**src/rtl/clock_pkg.sv**
```systemverilog
// Encodings and display helpers shared by the clock/calendar core and its display stage.
package clock_pkg;

    localparam logic [2:0] STATUS_TIME       = 3'd0;
    localparam logic [2:0] STATUS_EDIT_HOUR  = 3'd1;
    localparam logic [2:0] STATUS_EDIT_MIN   = 3'd2;
    localparam logic [2:0] STATUS_EDIT_MONTH = 3'd3;
    localparam logic [2:0] STATUS_EDIT_DAY   = 3'd4;

    localparam logic [6:0] SEG_OFF = 7'h00;

    typedef enum logic [1:0] {
        IDLE,
        CONV_L,
        CONV_R
    } conv_state_e;

    // One frame's worth of display content, captured together so fields and mask stay aligned.
    typedef struct packed {
        logic [3:0] l_tens;
        logic [3:0] l_ones;
        logic [3:0] r_tens;
        logic [3:0] r_ones;
        logic [2:0] status;
        logic       sec0;
    } disp_t;

    function automatic logic [6:0] seg7_font(input logic [3:0] bcd);
        logic [6:0] seg;
        case (bcd)
            4'd0:    seg = 7'h3F;
            4'd1:    seg = 7'h06;
            4'd2:    seg = 7'h5B;
            4'd3:    seg = 7'h4F;
            4'd4:    seg = 7'h66;
            4'd5:    seg = 7'h6D;
            4'd6:    seg = 7'h7D;
            4'd7:    seg = 7'h07;
            4'd8:    seg = 7'h7F;
            4'd9:    seg = 7'h6F;
            default: seg = SEG_OFF;
        endcase
        return seg;
    endfunction

    function automatic logic is_date_mode(input logic [2:0] st);
        return (st == STATUS_EDIT_MONTH) || (st == STATUS_EDIT_DAY);
    endfunction

    function automatic logic is_edit_mode(input logic [2:0] st);
        return st inside {STATUS_EDIT_HOUR, STATUS_EDIT_MIN, STATUS_EDIT_MONTH, STATUS_EDIT_DAY};
    endfunction

    function automatic logic blinks_left(input logic [2:0] st);
        return (st == STATUS_EDIT_HOUR) || (st == STATUS_EDIT_MONTH);
    endfunction

    function automatic logic blinks_right(input logic [2:0] st);
        return (st == STATUS_EDIT_MIN) || (st == STATUS_EDIT_DAY);
    endfunction

endpackage

```
**src/rtl/bin2bcd_seq.sv**
```systemverilog
// Sequential shift-add-3 converter: load on start, then 7 iterations.
// done pulses during the final iteration; tens/ones carry the finished result while done is high.
module bin2bcd_seq
    import clock_pkg::*;
(
    input  logic       clk,
    input  logic       rst_n,
    input  logic       start,
    input  logic [6:0] bin,
    output logic       busy,
    output logic       done,
    output logic [3:0] tens,
    output logic [3:0] ones
);

    localparam logic [2:0] LAST_ITER = 3'd6;

    logic       busy_q;
    logic [2:0] cnt_q;
    logic [6:0] shift_q;
    logic [7:0] bcd_q;
    logic [7:0] bcd_adj;
    logic [14:0] shifted;

    // NOTE: every variable gets a default first, so no path through the block infers a latch.
    always_comb begin
        bcd_adj = bcd_q;
        if (bcd_q[3:0] >= 4'd5) bcd_adj[3:0] = bcd_q[3:0] + 4'd3;
        if (bcd_q[7:4] >= 4'd5) bcd_adj[7:4] = bcd_q[7:4] + 4'd3;
        shifted = {bcd_adj, shift_q} << 1;
    end

    // NOTE: registers use non-blocking assignment so all of them sample pre-edge values.
    always_ff @(posedge clk or negedge rst_n) begin
        if (!rst_n) begin
            busy_q  <= 1'b0;
            cnt_q   <= '0;
            shift_q <= '0;
            bcd_q   <= '0;
        end else if (start) begin
            busy_q  <= 1'b1;
            cnt_q   <= '0;
            shift_q <= bin;
            bcd_q   <= '0;
        end else if (busy_q) begin
            shift_q <= shifted[6:0];
            bcd_q   <= shifted[14:7];
            cnt_q   <= cnt_q + 3'd1;
            if (cnt_q == LAST_ITER) busy_q <= 1'b0;
        end
    end

    assign busy = busy_q;
    assign done = busy_q && (cnt_q == LAST_ITER);
    assign tens = shifted[14:11];
    assign ones = shifted[10:7];

endmodule

```
**src/rtl/clock_display_scan.sv**
```systemverilog
// Four-digit multiplexed 7-segment driver: HH.MM in time mode, MM.DD in date modes,
// edited field blinking; BCD conversion is done sequentially once per scan frame.
module clock_display_scan
    import clock_pkg::*;
#(
    parameter int SCAN_DIV       = 32,
    parameter int BLINK_HALF     = 16384,
    parameter bit SEG_ACTIVE_LOW = 1'b0
) (
    input  logic       clk,
    input  logic       rst_n,
    input  logic [2:0] status,
    input  logic [4:0] hour,
    input  logic [5:0] minute,
    input  logic [5:0] second,
    input  logic [3:0] month,
    input  logic [4:0] day,
    output logic [6:0] seg,
    output logic       dp,
    output logic [3:0] digit_en
);

    localparam int SLOT_W  = (SCAN_DIV > 1) ? $clog2(SCAN_DIV) : 1;
    localparam int BLINK_W = (BLINK_HALF > 1) ? $clog2(BLINK_HALF) : 1;
    localparam logic [SLOT_W-1:0]  SLOT_LAST  = SLOT_W'(SCAN_DIV - 1);
    localparam logic [BLINK_W-1:0] BLINK_LAST = BLINK_W'(BLINK_HALF - 1);
    localparam logic [6:0] SEG_IDLE = SEG_ACTIVE_LOW ? ~SEG_OFF : SEG_OFF;

    logic [SLOT_W-1:0]  slot_q, slot_d;
    logic [1:0]         digit_q, digit_d;
    logic [BLINK_W-1:0] blink_cnt_q, blink_cnt_d;
    logic               phase_q, phase_d;
    conv_state_e        state_q, state_d;
    logic [6:0]         snap_right_q, snap_right_d;
    disp_t              pend_q, pend_d, shown_q, shown_d;
    logic [6:0]         seg_q, seg_d, seg_raw;
    logic               dp_q, dp_d, dp_raw;
    logic [3:0]         digit_en_q, digit_en_d, cur_bcd;
    logic               frame_start, blank;
    logic [6:0]         left_bin, right_bin, conv_bin;
    logic               conv_start, conv_busy, conv_done;
    logic [3:0]         conv_tens, conv_ones;
    logic               unused_second;

    assign unused_second = ^second[5:1];
    assign frame_start   = (digit_q == 2'd0) && (slot_q == '0);
    assign left_bin      = is_date_mode(status) ? {3'b000, month} : {2'b00, hour};
    assign right_bin     = is_date_mode(status) ? {2'b00, day} : {1'b0, minute};

    always_comb begin
        slot_d      = slot_q + SLOT_W'(1);
        digit_d     = digit_q;
        blink_cnt_d = blink_cnt_q + BLINK_W'(1);
        phase_d     = phase_q;
        if (slot_q == SLOT_LAST) begin
            slot_d  = '0;
            digit_d = digit_q + 2'd1;
        end
        if (blink_cnt_q == BLINK_LAST) begin
            blink_cnt_d = '0;
            phase_d     = ~phase_q;
        end
    end

    // Right conversion is launched on the first CONV_R cycle, once the converter has gone idle.
    always_comb begin
        state_d    = state_q;
        conv_start = 1'b0;
        conv_bin   = left_bin;
        case (state_q)
            CONV_L: if (conv_done) state_d = CONV_R;
            CONV_R: begin
                conv_bin = snap_right_q;
                if (!conv_busy)     conv_start = 1'b1;
                else if (conv_done) state_d    = IDLE;
            end
            default: ;
        endcase
        if (frame_start) begin
            conv_start = 1'b1;
            conv_bin   = left_bin;
            state_d    = CONV_L;
        end
    end

    always_comb begin
        shown_d      = shown_q;
        pend_d       = pend_q;
        snap_right_d = snap_right_q;
        if (frame_start) begin
            shown_d      = pend_q;
            pend_d.status = status;
            pend_d.sec0   = second[0];
            snap_right_d = right_bin;
        end
        if (conv_done && state_q == CONV_L) begin
            pend_d.l_tens = conv_tens;
            pend_d.l_ones = conv_ones;
        end
        if (conv_done && state_q == CONV_R) begin
            pend_d.r_tens = conv_tens;
            pend_d.r_ones = conv_ones;
        end
    end

    always_comb begin
        case (digit_q)
            2'd0:    cur_bcd = shown_q.l_tens;
            2'd1:    cur_bcd = shown_q.l_ones;
            2'd2:    cur_bcd = shown_q.r_tens;
            default: cur_bcd = shown_q.r_ones;
        endcase
        blank = phase_q && ((blinks_left(shown_q.status) && !digit_q[1]) ||
                            (blinks_right(shown_q.status) && digit_q[1]));
        seg_raw    = SEG_OFF;
        dp_raw     = 1'b0;
        digit_en_d = '0;
        if (slot_q != '0) begin
            digit_en_d = 4'b0001 << digit_q;
            if (!blank) begin
                seg_raw = seg7_font(cur_bcd);
                dp_raw  = (digit_q == 2'd1) && (is_edit_mode(shown_q.status) || shown_q.sec0);
            end
        end
        seg_d = SEG_ACTIVE_LOW ? ~seg_raw : seg_raw;
        dp_d  = SEG_ACTIVE_LOW ? ~dp_raw : dp_raw;
    end

    always_ff @(posedge clk or negedge rst_n) begin
        if (!rst_n) begin
            slot_q       <= '0;
            digit_q      <= '0;
            blink_cnt_q  <= '0;
            phase_q      <= 1'b0;
            state_q      <= IDLE;
            snap_right_q <= '0;
            pend_q       <= '0;
            shown_q      <= '0;
            seg_q        <= SEG_IDLE;
            dp_q         <= SEG_ACTIVE_LOW;
            digit_en_q   <= '0;
        end else begin
            slot_q       <= slot_d;
            digit_q      <= digit_d;
            blink_cnt_q  <= blink_cnt_d;
            phase_q      <= phase_d;
            state_q      <= state_d;
            snap_right_q <= snap_right_d;
            pend_q       <= pend_d;
            shown_q      <= shown_d;
            seg_q        <= seg_d;
            dp_q         <= dp_d;
            digit_en_q   <= digit_en_d;
        end
    end

    bin2bcd_seq u_bin2bcd (
        .clk   (clk),
        .rst_n (rst_n),
        .start (conv_start),
        .bin   (conv_bin),
        .busy  (conv_busy),
        .done  (conv_done),
        .tens  (conv_tens),
        .ones  (conv_ones)
    );

    assign seg      = seg_q;
    assign dp       = dp_q;
    assign digit_en = digit_en_q;

endmodule

```
**config.mk**
```make
export PLATFORM = asap7
export DESIGN_NAME = clock_display_scan
export DESIGN_NICKNAME = d
export VERILOG_FILES = /design/src/rtl/clock_pkg.sv /design/src/rtl/bin2bcd_seq.sv /design/src/rtl/clock_display_scan.sv
export SDC_FILE = /design/constraint.sdc
export NUM_CORES = 1
export LEC_CHECK = 0
export ABC_AREA = 1
export BUFFER_PORTS_ARGS = -buffer_cell BUFx2_ASAP7_75t_R
export CAP_MARGIN = 20
export CORE_UTILIZATION = 56
export CORNER = WC
export CTS_BUF_LIST = BUFx4_ASAP7_75t_R
export CTS_CLUSTER_SIZE = 20
export DETAILED_ROUTE_END_ITERATION = 8
export PLACE_DENSITY = 0.8
export SLEW_MARGIN = 0
export SYNTH_ARGS = -nofsm -noshare
export SYNTH_HDL_FRONTEND = slang
export SYNTH_HIERARCHICAL = 1
export SYNTH_MINIMUM_KEEP_SIZE = 0
export SYNTH_SLANG_ARGS = --single-unit
```
**constraint.sdc**
```tcl
# times in ps, capacitances in fF
create_clock -name clk -period 460 [get_ports clk]
set_input_delay 23 -clock clk [delete_from_list [all_inputs] [get_ports clk]]
set_output_delay 23 -clock clk [all_outputs]
set_load 5 [all_outputs]
```
==> After elaboration in Yosys (flattened, before gate mapping) <==
Memories as Yosys holds them, arrays and structs flattened.
Index checks and enable logic that the tools add are counted.
{ "op_classes": {"add_sub_neg": 6, "magnitude_cmp": 2, "eq_ne": 16, "shift": 1, "muxes": 31, "bitwise_logic": 1, "n_reduce_logical": 21} }
{ "op_table": {"columns": ["operator", "n"], "rows": [
  ["7-bit 2-to-1 mux", 6],
  ["8-bit 2-to-1 mux", 2],
  ["14-bit by 1-bit adder with 14-bit output, second input constant", 1],
  ["14-bit equality test, second input constant", 1],
  ["14-bit 2-to-1 mux", 1],
  ["4-bit one-hot mux with 3 select lines", 1],
  ["5-bit 2-to-1 mux", 2],
  ["3-bit by 2-bit equality test with 1-bit output, second input constant", 3],
  ["3-bit equality test, second input constant", 3],
  ["3-bit 2-to-1 mux", 3],
  ["4-bit by 3-bit >= comparator with 1-bit output, second input constant", 2],
  ["1-bit logical AND", 8],
  ["1-bit 2-to-1 mux", 8],
  ["2-bit 2-to-1 mux", 4],
  ["4-bit 2-to-1 mux", 2],
  ["6-bit 2-to-1 mux", 1],
  ["3-bit inequality test, second input constant", 2],
  ["5-bit by 1-bit adder with 5-bit output, second input constant", 1],
  ["5-bit equality test, second input constant", 1],
  ["5-bit logical NOT", 1],
  ["1-bit logical OR", 5],
  ["5-bit nonzero test", 1],
  ["4-bit by 2-bit adder with 4-bit output, second input constant", 1],
  ["2-bit by 1-bit equality test with 1-bit output, second input constant", 2],
  ["other kinds (15)", 16]
]} }
{ "totals": {"regBits": 102, "rom_bits": 112, "n_memories": 1} }
{ "memory_table": {"columns": ["memory", "words", "word_bits", "read_ports", "rd_clocked_by_memory_dff", "wr", "line_no", "text"], "rows": [
  ["(name not given)", 16, 7, 1, 0, 0, "clock_pkg.sv:30", "case (bcd)"]
]} }

==> Longest topological paths before layout <==
Gate-level depths: netlist (run 1).
{ "depth": {"word_depth": 7, "depth_mapped": 10, "ltp_nobuf": 9} }

==> Hierarchy <==
The synthesis (run 1) kept the hierarchy.
{ "modules_own_cells": {"columns": ["mod", "instances", "cells_each", "area_each_um2"], "rows": [
  ["clock_display_scan", 1, 380, 58.539],
  ["bin2bcd_seq", 1, 119, 17.015]
]} }

==> Least setup slack after synthesis (run 1) <==
OpenSTA, ideal clock, no wires.
{ "synth_path": {"path_type": "register to register", "from": "register digit_q[1]", "to": "register u_bin2bcd.bcd_q[3]", "setup_ps": 40.0, "arrival_time_ps": 438.3, "required_ps": 420.0, "setup_slack_ps": -18.3, "stages_incl_launch_ff": 10, "n_path_buf": 3, "period_less_slack_ps": 478.3, "path_cell_list": "DFFASRHQNx1 BUFx12f NAND2x2 NOR2x1 BUFx2 AO21x1 BUFx6f NOR2x2 INVx2 OAI22x1"} }
{ "synth_between": {"elab_chain_cells": 4, "word_cells_on_any_way": 5, "cone_classes": "mux (2); reduce/logical (3)"} }
{ "synth_lines": {"columns": ["item", "line_no", "text"], "rows": [
  ["start: declaration", "clock_display_scan.sv:30", "logic [1:0] digit_q, digit_d;"],
  ["start signal: assignment", "clock_display_scan.sv:144", "digit_q <= digit_d;"],
  ["2-bit logical NOT *", "clock_display_scan.sv:46", "assign frame_start = (digit_q == 2'd0) && (slot_q == '0);"],
  ["1-bit logical AND *", "clock_display_scan.sv:46", null],
  ["1-bit 2-to-1 mux *", "clock_display_scan.sv:79", "if (frame_start) begin"],
  ["via conv_start", "clock_display_scan.sv:41", "logic conv_start, conv_busy, conv_done;"],
  ["8-bit 2-to-1 mux or 2-bit nonzero test (tied branches)", null, null],
  ["end signal: assignment", "bin2bcd_seq.sv:47", "bcd_q <= shifted[14:7];"],
  ["end: declaration", "bin2bcd_seq.sv:21", "logic [7:0] bcd_q;"]
]} }
The timed path passes the listed nets; every way through them passes the cells marked *.
A chain may end at the register's enable or synchronous reset.

==> Worst setup path after layout (run 1) <==
{ "layout_path": {"from": "register digit_q[1]", "to": "register u_bin2bcd.shift_q[5]"} }
{ "layout_between": {"elab_chain_cells": 4, "word_cells_on_any_way": 6, "cone_classes": "mux (3); reduce/logical (3)"} }
{ "layout_lines": {"columns": ["item", "line_no", "text"], "rows": [
  ["2-bit logical NOT", "clock_display_scan.sv:46", null],
  ["1-bit logical AND", "clock_display_scan.sv:46", null],
  ["7-bit 2-to-1 mux", "clock_display_scan.sv:79", null],
  ["via conv_bin[5]", "clock_display_scan.sv:40", "logic [6:0] left_bin, right_bin, conv_bin;"],
  ["7-bit 2-to-1 mux", "bin2bcd_seq.sv:40", "end else if (start) begin"],
  ["end signal: assignment", "bin2bcd_seq.sv:43", "shift_q <= bin;"],
  ["end signal: assignment", "bin2bcd_seq.sv:46", "shift_q <= shifted[6:0];"],
  ["end: declaration", "bin2bcd_seq.sv:20", "logic [6:0] shift_q;"]
]} }
The timed path passes the listed nets, and every way through them passes these cells.

==> results.sh, run 1 <==
export IMPL_die_width_um=13.62
export IMPL_synth_comb_area_leader="compound AO/OA/AOI/OAI gates"
export IMPL_yosysWarnings=33
export IMPL_grt_max_degree=57
export IMPL_die_h_um=13.62
export IMPL_post_route_min_period_ps=441.1
export IMPL_drive_above_1_share_pct=27.60
export IMPL_dp_cells=724
export IMPL_synth_compound_area_share_pct=19.72
export IMPL_dp_hpwl_um=853.2
export IMPL_r2r_cells=7
export IMPL_synthAdderAreaFrac_pct=0
export IMPL_core_area_um2=131.0
export IMPL_grt_pass1_vias=4475
export IMPL_required_ps=528
export IMPL_design_area_um2=88.94
export IMPL_multi_input_area_um2=31.45
export IMPL_cp_start_kind="flop"
export IMPL_syn_area_per_cell_um2=0.1514
export IMPL_finalHoldViolCount=0
export IMPL_place_congestion=0.5344
export IMPL_worstSetupEndpointType="flop"
export IMPL_yosys_area_share_simple_pct=17.77
export IMPL_cts_root_buf="BUFx4"
export IMPL_hold_path_class="primary input to async pin"
export IMPL_ys_seq_area_share_pct=50.68
export IMPL_num_antenna_cells=0
export IMPL_cts_made_buffers=9
export IMPL_routed_wl_um=1192
export IMPL_area_growth_pct=17.71
export IMPL_finalClockSkew_ps=7.577
export IMPL_dieArea_um2=185.4
export IMPL_worst_ep_arrival_time_ps=509
export IMPL_post_route_period_util_pct=95.89
export IMPL_max_freq_ghz=2.267
export IMPL_cts_tree="done"
export IMPL_instances_no_fill=776
export IMPL_p_per_area_nw_per_um2=4467
export IMPL_io_pins=43
export IMPL_h_tree_depth=3
export IMPL_rsz0062_at_grt="false"
export IMPL_clock_sinks=101
export IMPL_slowest_delay_ps=114
export IMPL_grt_use_total_pct=8.361
export IMPL_nNetsFinal=718
export IMPL_slowest_stage="DFFASRHQNx1"
export IMPL_holdWs_ps=4.199
export IMPL_worst_path_buf_inv=1
export IMPL_syn_area_um2=75.55
export IMPL_ys_types=35
export IMPL_num_vias=4792
export IMPL_peakVddDrop_uv=2016
export IMPL_setup_tns_ps=0
export IMPL_setup_viol=0
export IMPL_worstSetupPathDepth=7
export IMPL_wl_per_cell_um=1.536
export IMPL_maxCapViolations=0
export IMPL_synth_xor_area_share_pct=4.033
export IMPL_first_pass_iters=2
export IMPL_slew_headroom_pct=45.99
export IMPL_drc_errors=0
export IMPL_start_util_pct=57.66
export IMPL_path_max_fanout=7
export IMPL_cp_cell_sequence="NAND2x2 > NOR2x2 > OR3x1 > BUFx2 > NOR2x1 > AND2x2 > AO221x2"
export IMPL_clk_latency_ps=97
export IMPL_vias_per_cell=6.175
export IMPL_fill_cells=619
export IMPL_finalMaxSlewViolations=0
export IMPL_register_area_um2=38.29
export IMPL_status="complete, no violations"
export IMPL_io_buffers=37
export IMPL_ys_ff_latch=101
export IMPL_placed_area_um2=84.83
export IMPL_cts_setup_buffers=0
export IMPL_grt_overflow=0
export IMPL_grt_pass1_wl_um=2005
export IMPL_num_rows=42
export IMPL_critPathTopFamily="simple AND/OR/NAND/NOR gates"
export IMPL_max_clock_path_buffers=2
export IMPL_drt_antenna_violating_nets=0
export IMPL_first_iter_violations=118
export IMPL_max_slew_worst_pin_slew_ps=172.8
export IMPL_path_clk_slew_ps=44
export IMPL_power_leakage_nw=930.4
export IMPL_worstSetupPathType="flop to flop"
export IMPL_synthCells=499
-- power by group --
part           total [mW]  switching, mW  internal [mW]
logic               0.105         0.0565         0.0481
clock network      0.0969         0.0653         0.0316
registers           0.195         0.0217          0.173
-- synth_stat cells --
master	count	area, um2
TIEHIx1	2	0.08748
OAI22x1	3	0.4374
OR3x1	19	1.662
AO22x2	2	0.2916
AO21x1	38	3.324
BUFx6f	3	0.4374
INVx2	3	0.1750
AOI211x1	1	0.1750
XOR2x2	16	2.566
INVx1	71	3.106
AND2x2	19	1.662
OR4x1	1	0.1021
NOR2x1	45	3.937
BUFx2	11	0.8019
OAI21x1	46	5.365
OA21x2	21	2.143
BUFx3	2	0.1750
NOR3x1	4	0.6415
BUFx12f	3	0.7873
TIELOx1	1	0.04374
INVx4	1	0.08748
DFFASRHQNx1	101	38.29
AO22x1	1	0.1312
AO221x2	2	0.3208
NOR2x2	3	0.4374
OA22x2	1	0.1458
AND3x1	13	1.137
XNOR2x2	3	0.4811
NAND2x2	2	0.2916
INVx11	1	0.1895
NAND3x1	3	0.4811
OR2x2	2	0.1750
NAND2x1	32	2.799
AND4x1	1	0.1021
AOI21x1	22	2.566
-- path summary, 6_finish.rpt --
check	startpoint	end	slack (ps)
worst max-delay path	digit_q[1]$_DFFE_PN0P_	u_bin2bcd/shift_q[5]$_DFFE_PN0P_	19
worst min-delay path	rst_n	state_q[1]$_DFFE_PN0P_	4
worst max register to register	digit_q[1]$_DFFE_PN0P_	u_bin2bcd/shift_q[5]$_DFFE_PN0P_	19
worst min register to register	shown_q[4]$_DFFE_PN0P_	shown_q[4]$_DFFE_PN0P_	81
max in group asynchronous	rst_n	slot_q[3]$_DFF_PN0_	394
min in group clk	status[1]	pend_q[2]$_DFFE_PN0P_	9
-- cells in the final DEF (no fill, tap or decap) --
master and n:
NAND3x1 3, OR3x1 19, AOI211x1 1, OA22x2 1, OAI21x1 46, OA21x2 21, TIELOx1 1, AO21x1 37
AND3x1 13, INVx2 7, AND2x2 19, INVx11 1, AO22x2 2, NOR2x1 44, INVx1 71, AO21x2 1
BUFx4 10, NOR2x2 4, INVx4 2, AOI21x1 22, AND4x1 1, XOR2x2 16, OR2x2 2, XNOR2x2 3
BUFx6f 1, AO221x2 2, NAND2x1 32, OR4x1 1, AO22x1 1, NAND2x2 2, BUFx2 89, BUFx3 5
DFFASRHQNx1 101, OAI22x1 3, TIEHIx1 101, NOR3x1 4, BUFx8 1, INVx3 2
-- per-layer routing --
layer / track usage, % / routed length, um / vias to the layer above
M7: 0 / 0 / -
M6: 0 / 0 / 0
M5: 2.422 / 40 / 0
M4: 2.230 / 93 / 42
M3: 17.62 / 623 / 218
M2: 18.68 / 434 / 2664
M1: - / - / 1868
-- area by class of cell --
class / instances / share of cell area, %
clock buffers: 9 / 1.033
clock inverters: 7 / 0.5082
inverters: 76 / 4.016
multi-input cells: 300 / 35.36
flip-flops and latches: 101 / 43.05
well taps: 84 / 2.754
tie cells: 102 / 5.016
repair buffers: 97 / 8.262
-- logic make-up after synthesis --
| family | Yosys count |
|---|---|
| buffers and inverters | 95 |
| AND/OR/NAND/NOR | 144 |
| AO/OA/AOI/OAI | 137 |
| other | 3 |
| XOR/XNOR | 19 |
| flip-flops | 101 |
-- stage by stage --
| stage | setup WS [ps] | total power [mW] | util (%) |
|---|---|---|---|
| 2_1_floorplan | 5.670 | 0.2840 | - |
| 3_3_place_gp | 26.72 | 0.2971 | 64.73 |
| 3_5_place_dp | 21.05 | 0.2995 | 64.73 |
| 4_1_cts | 13.47 | 0.3975 | 67.69 |
| 5_1_grt | 3.647 | 0.4111 | 67.87 |
| 6_report | 18.92 | 0.3973 | 67.87 |
-- worst reg2reg max path, delay by kind of cell (launching register included) --
family                 cells  stage delay, ps
DFF                        1             114
AOI/OAI and AO/OA          1              29
and+or+nand+nor            5             208
buffers and inverters      1              61
-- sequential cells by signal, indices dropped and copies added, names as in the netlist --
| name | count |
|---|---|
| seg | 7 |
| slot_q | 5 |
| state_q | 2 |
| u_bin2bcd/cnt_q | 3 |
| u_bin2bcd/shift_q | 7 |
| phase_q | 1 |
| shown_q | 20 |
| u_bin2bcd/bcd_q | 8 |
| snap_right_q | 6 |
| blink_cnt_q | 14 |
| pend_q | 20 |
| digit_q | 2 |
| u_bin2bcd/busy | 1 |
| dp | 1 |
| digit_en | 4 |
-- timing repair --
item / CTS / global route
hold buffers: 33 / 3
hold endpoints to repair: 66 / 3
endpoints found under the setup margin: 0 / 1
Power figures use the tool's default switching activity.
==> inputs of run 2 (changes only) <==
- SKIP_LAST_GASP: default -> 1
- SYNTH_HIERARCHICAL: 1 -> default
- SYNTH_MINIMUM_KEEP_SIZE: 0 -> default
==> run 2 against run 1 <==
Net effect:
- worst hold slack better by 3.5 ps
- global-route usage shrank 0.16 points
- critical path type unchanged
- setup slack lost 0.89 ps
==> results.sh, run 2 <==
export IMPL_setup_viol=0
export IMPL_place_ws_ps=29.03
export IMPL_synth_most_common_cell="DFFASRHQNx1"
export IMPL_cts_tree="done"
export IMPL_max_clock_path_buffers=2
export IMPL_min_to="u_bin2bcd.shift_q[0]$_DFFE_PN0P_"
export IMPL_die_h_um=13.58
export IMPL_rr_startpoint="slot_q[2]$_DFF_PN0_"
export IMPL_yosys_area_share_simple_pct=18.73
export IMPL_clk_latency_ps=96
export IMPL_yosysTopAreaCell="DFFASRHQNx1"
export IMPL_finalClockSkew_ps=6.505
export IMPL_grt_overflow=0
export IMPL_synthAdderAreaFrac_pct=0
export IMPL_slew_headroom_pct=45.38
export IMPL_p_total_mw=0.3211
export IMPL_routed_wl_um=1116
export IMPL_worst_slack_ps=18.03
export IMPL_h_tree_depth=3
export IMPL_die_width_um=13.58
export IMPL_path_clk_slew_ps=42
export IMPL_grt_pass1_vias=4416
export IMPL_syn_area_per_cell_um2=0.1481
export IMPL_worstSetupEndpointType="flop"
export IMPL_nNetsFinal=729
export IMPL_synth_ff_type="DFFASRHQNx1"
export IMPL_grt_max_degree=56
export IMPL_num_vias=4682
export IMPL_worstSetupPathType="flop to flop"
export IMPL_status="complete, no violations"
export IMPL_async_flop_share_pct=100.0
export IMPL_dieArea_um2=184.4
export IMPL_cts_root_buf="BUFx4"
export IMPL_cp_start_kind="flop"
export IMPL_finalHoldViolCount=0
export IMPL_peakVddDrop_uv=1738
export IMPL_wl_per_cell_um=1.418
export IMPL_drive_above_1_share_pct=23.61
export IMPL_clock_sinks=101
export IMPL_yosysWarnings=1
export IMPL_drt_antenna_violating_nets=0
export IMPL_largestRegisters="pend_q (20), shown_q (20), blink_cnt_q (14)"
export IMPL_post_route_period_util_pct=96.08
export IMPL_synth_compound_area_share_pct=17.49
export IMPL_synth_common_cells="DFFASRHQNx1 (101), INVx1 (87), NOR2x1 (70)"
export IMPL_first_pass_iters=2
export IMPL_setup_tns_ps=0
export IMPL_io_buffers=37
export IMPL_finalMaxSlewViolations=0
export IMPL_yosys_top_cells_area="DFFASRHQNx1 (51%), NOR2x1 (8.2%), AO21x1 (5.6%)"
export IMPL_cts_made_buffers=9
export IMPL_synth_comb_area_leader="simple AND/OR/NAND/NOR gates"
export IMPL_power_leakage_nw=901.8
export IMPL_ys_seq_area_share_pct=50.98
export IMPL_hp_start="month[0]"
export IMPL_ys_ff_latch=101
export IMPL_worst_ep_arrival_time_ps=509
export IMPL_post_route_min_period_ps=442.0
export IMPL_r2r_cells=9
export IMPL_synth_xor_area_share_pct=4.485
export IMPL_rrSetupSlack_ps=18
export IMPL_io_pins=43
export IMPL_hold_depth=5
export IMPL_max_slew_worst_pin_slew_ps=174.8
export IMPL_yosysTopAreaCellShare_pct=50.98
export IMPL_ys_types=32
export IMPL_num_rows=42
export IMPL_grt_use_total_pct=8.196
export IMPL_grt_pass1_wl_um=1956
export IMPL_first_iter_violations=126
export IMPL_rsz0062_at_grt="false"
export IMPL_start_util_pct=57.58
export IMPL_core_area_um2=130.4
export IMPL_p_per_area_nw_per_um2=3617
export IMPL_syn_area_um2=75.10
export IMPL_hold_path_class="primary input to flop"
export IMPL_reg2reg_to="snap_right_q[3]$_DFFE_PN0P_"
export IMPL_required_ps=528
export IMPL_dp_hpwl_um=808.2
export IMPL_drc_errors=0
export IMPL_most_common_layout_cells="DFFASRHQNx1 (101), TIEHIx1 (101), INVx1 (87), BUFx2 (87), NOR2x1 (70)"
export IMPL_num_antenna_cells=0
export IMPL_area_growth_pct=18.19
export IMPL_timing_critical_path_from="slot_q[2]$_DFF_PN0_"
export IMPL_path_max_fanout=14
export IMPL_place_congestion=0.5257
export IMPL_vias_per_cell=5.949
export IMPL_post_route_util_pct=68.05
export IMPL_max_freq_ghz=2.263
export IMPL_maxCapViolations=0
export IMPL_synthCells=507
run 2: report_power, final:
part	internal (mW)	switching, mW
sequential	0.153	0.00649
clock	0.0336	0.0630
combinational	0.0269	0.0368
total	0.214	0.106
run 2: what timing repair did:
action | CTS | global route
hold endpoints to repair | 70 | 2
setup endpoints to repair | 0 | 4
hold buffers | 42 | 2
setup buffers | 0 | 2
run 2: area by class of cell:
class	count	area [um2]
Fill cell	631	41.67
Sequential cell	101	38.29
Tie cell	101	4.418
Clock buffer	10	1.021
Inverter	93	4.301
Timing Repair Buffer	96	7.348
Tap cell	84	2.449
Multi-Input combinational cell	296	30.57
Clock inverter	6	0.3645
run 2: through the flow:
step | instance area [um2] | std cells | hold WS, ps
6_report | 88.76 | 787 | 7.703
5_1_grt | 88.76 | 787 | 2.155
4_1_cts | 88.47 | 783 | 2.336
3_5_place_dp | 83.92 | 725 | 59.00
3_3_place_gp | 83.92 | 725 | 58.08
2_1_floorplan | 79.48 | 607 | -5.248
run 2: cells by family (layout without fill, tap and decap cells):
group	count (synthesis)	in the layout
AO/OA/AOI/OAI	122	122
AND/OR/NAND/NOR	153	153
buffers and inverters	109	205
flip-flops	101	101
other	1	101
XOR/XNOR	21	21
run 2: metal layers:
metal	global-route usage, %	up-vias	wire (um)	share of wire (%)
M2	18.11	2569	405	36
M5	3.399	0	43	3.9
M4	1.868	36	85	7.6
M6	0	0	0	0
M1	-	1865	-	-
M7	0	-	0	0
M3	16.89	212	580	52
run 2: worst max-delay path, cell delays in order, from the launching register on:
cell         delay (ps)
DFFASRHQNx1          98
AND3x1               53
NAND2x2              28
NOR2x2               42
BUFx6f               50
OA21x2               39
OAI21x1              16
BUFx2                40
OAI21x1              11
BUFx2                31
run 2: how the worst max path moves through the flow:
stage,to,slack [ps],cells past startpoint
floorplan,seg[1]$_DFF_PN0_,73,9
global route,snap_right_q[3]$_DFFE_PN0P_,6,9
global placement,u_bin2bcd.shift_q[3]$_DFFE_PN0P_,38,7
finish,snap_right_q[3]$_DFFE_PN0P_,18,9
detailed placement,shown_q[7]$_DFFE_PN0P_,29,6
CTS,snap_right_q[3]$_DFFE_PN0P_,11,9
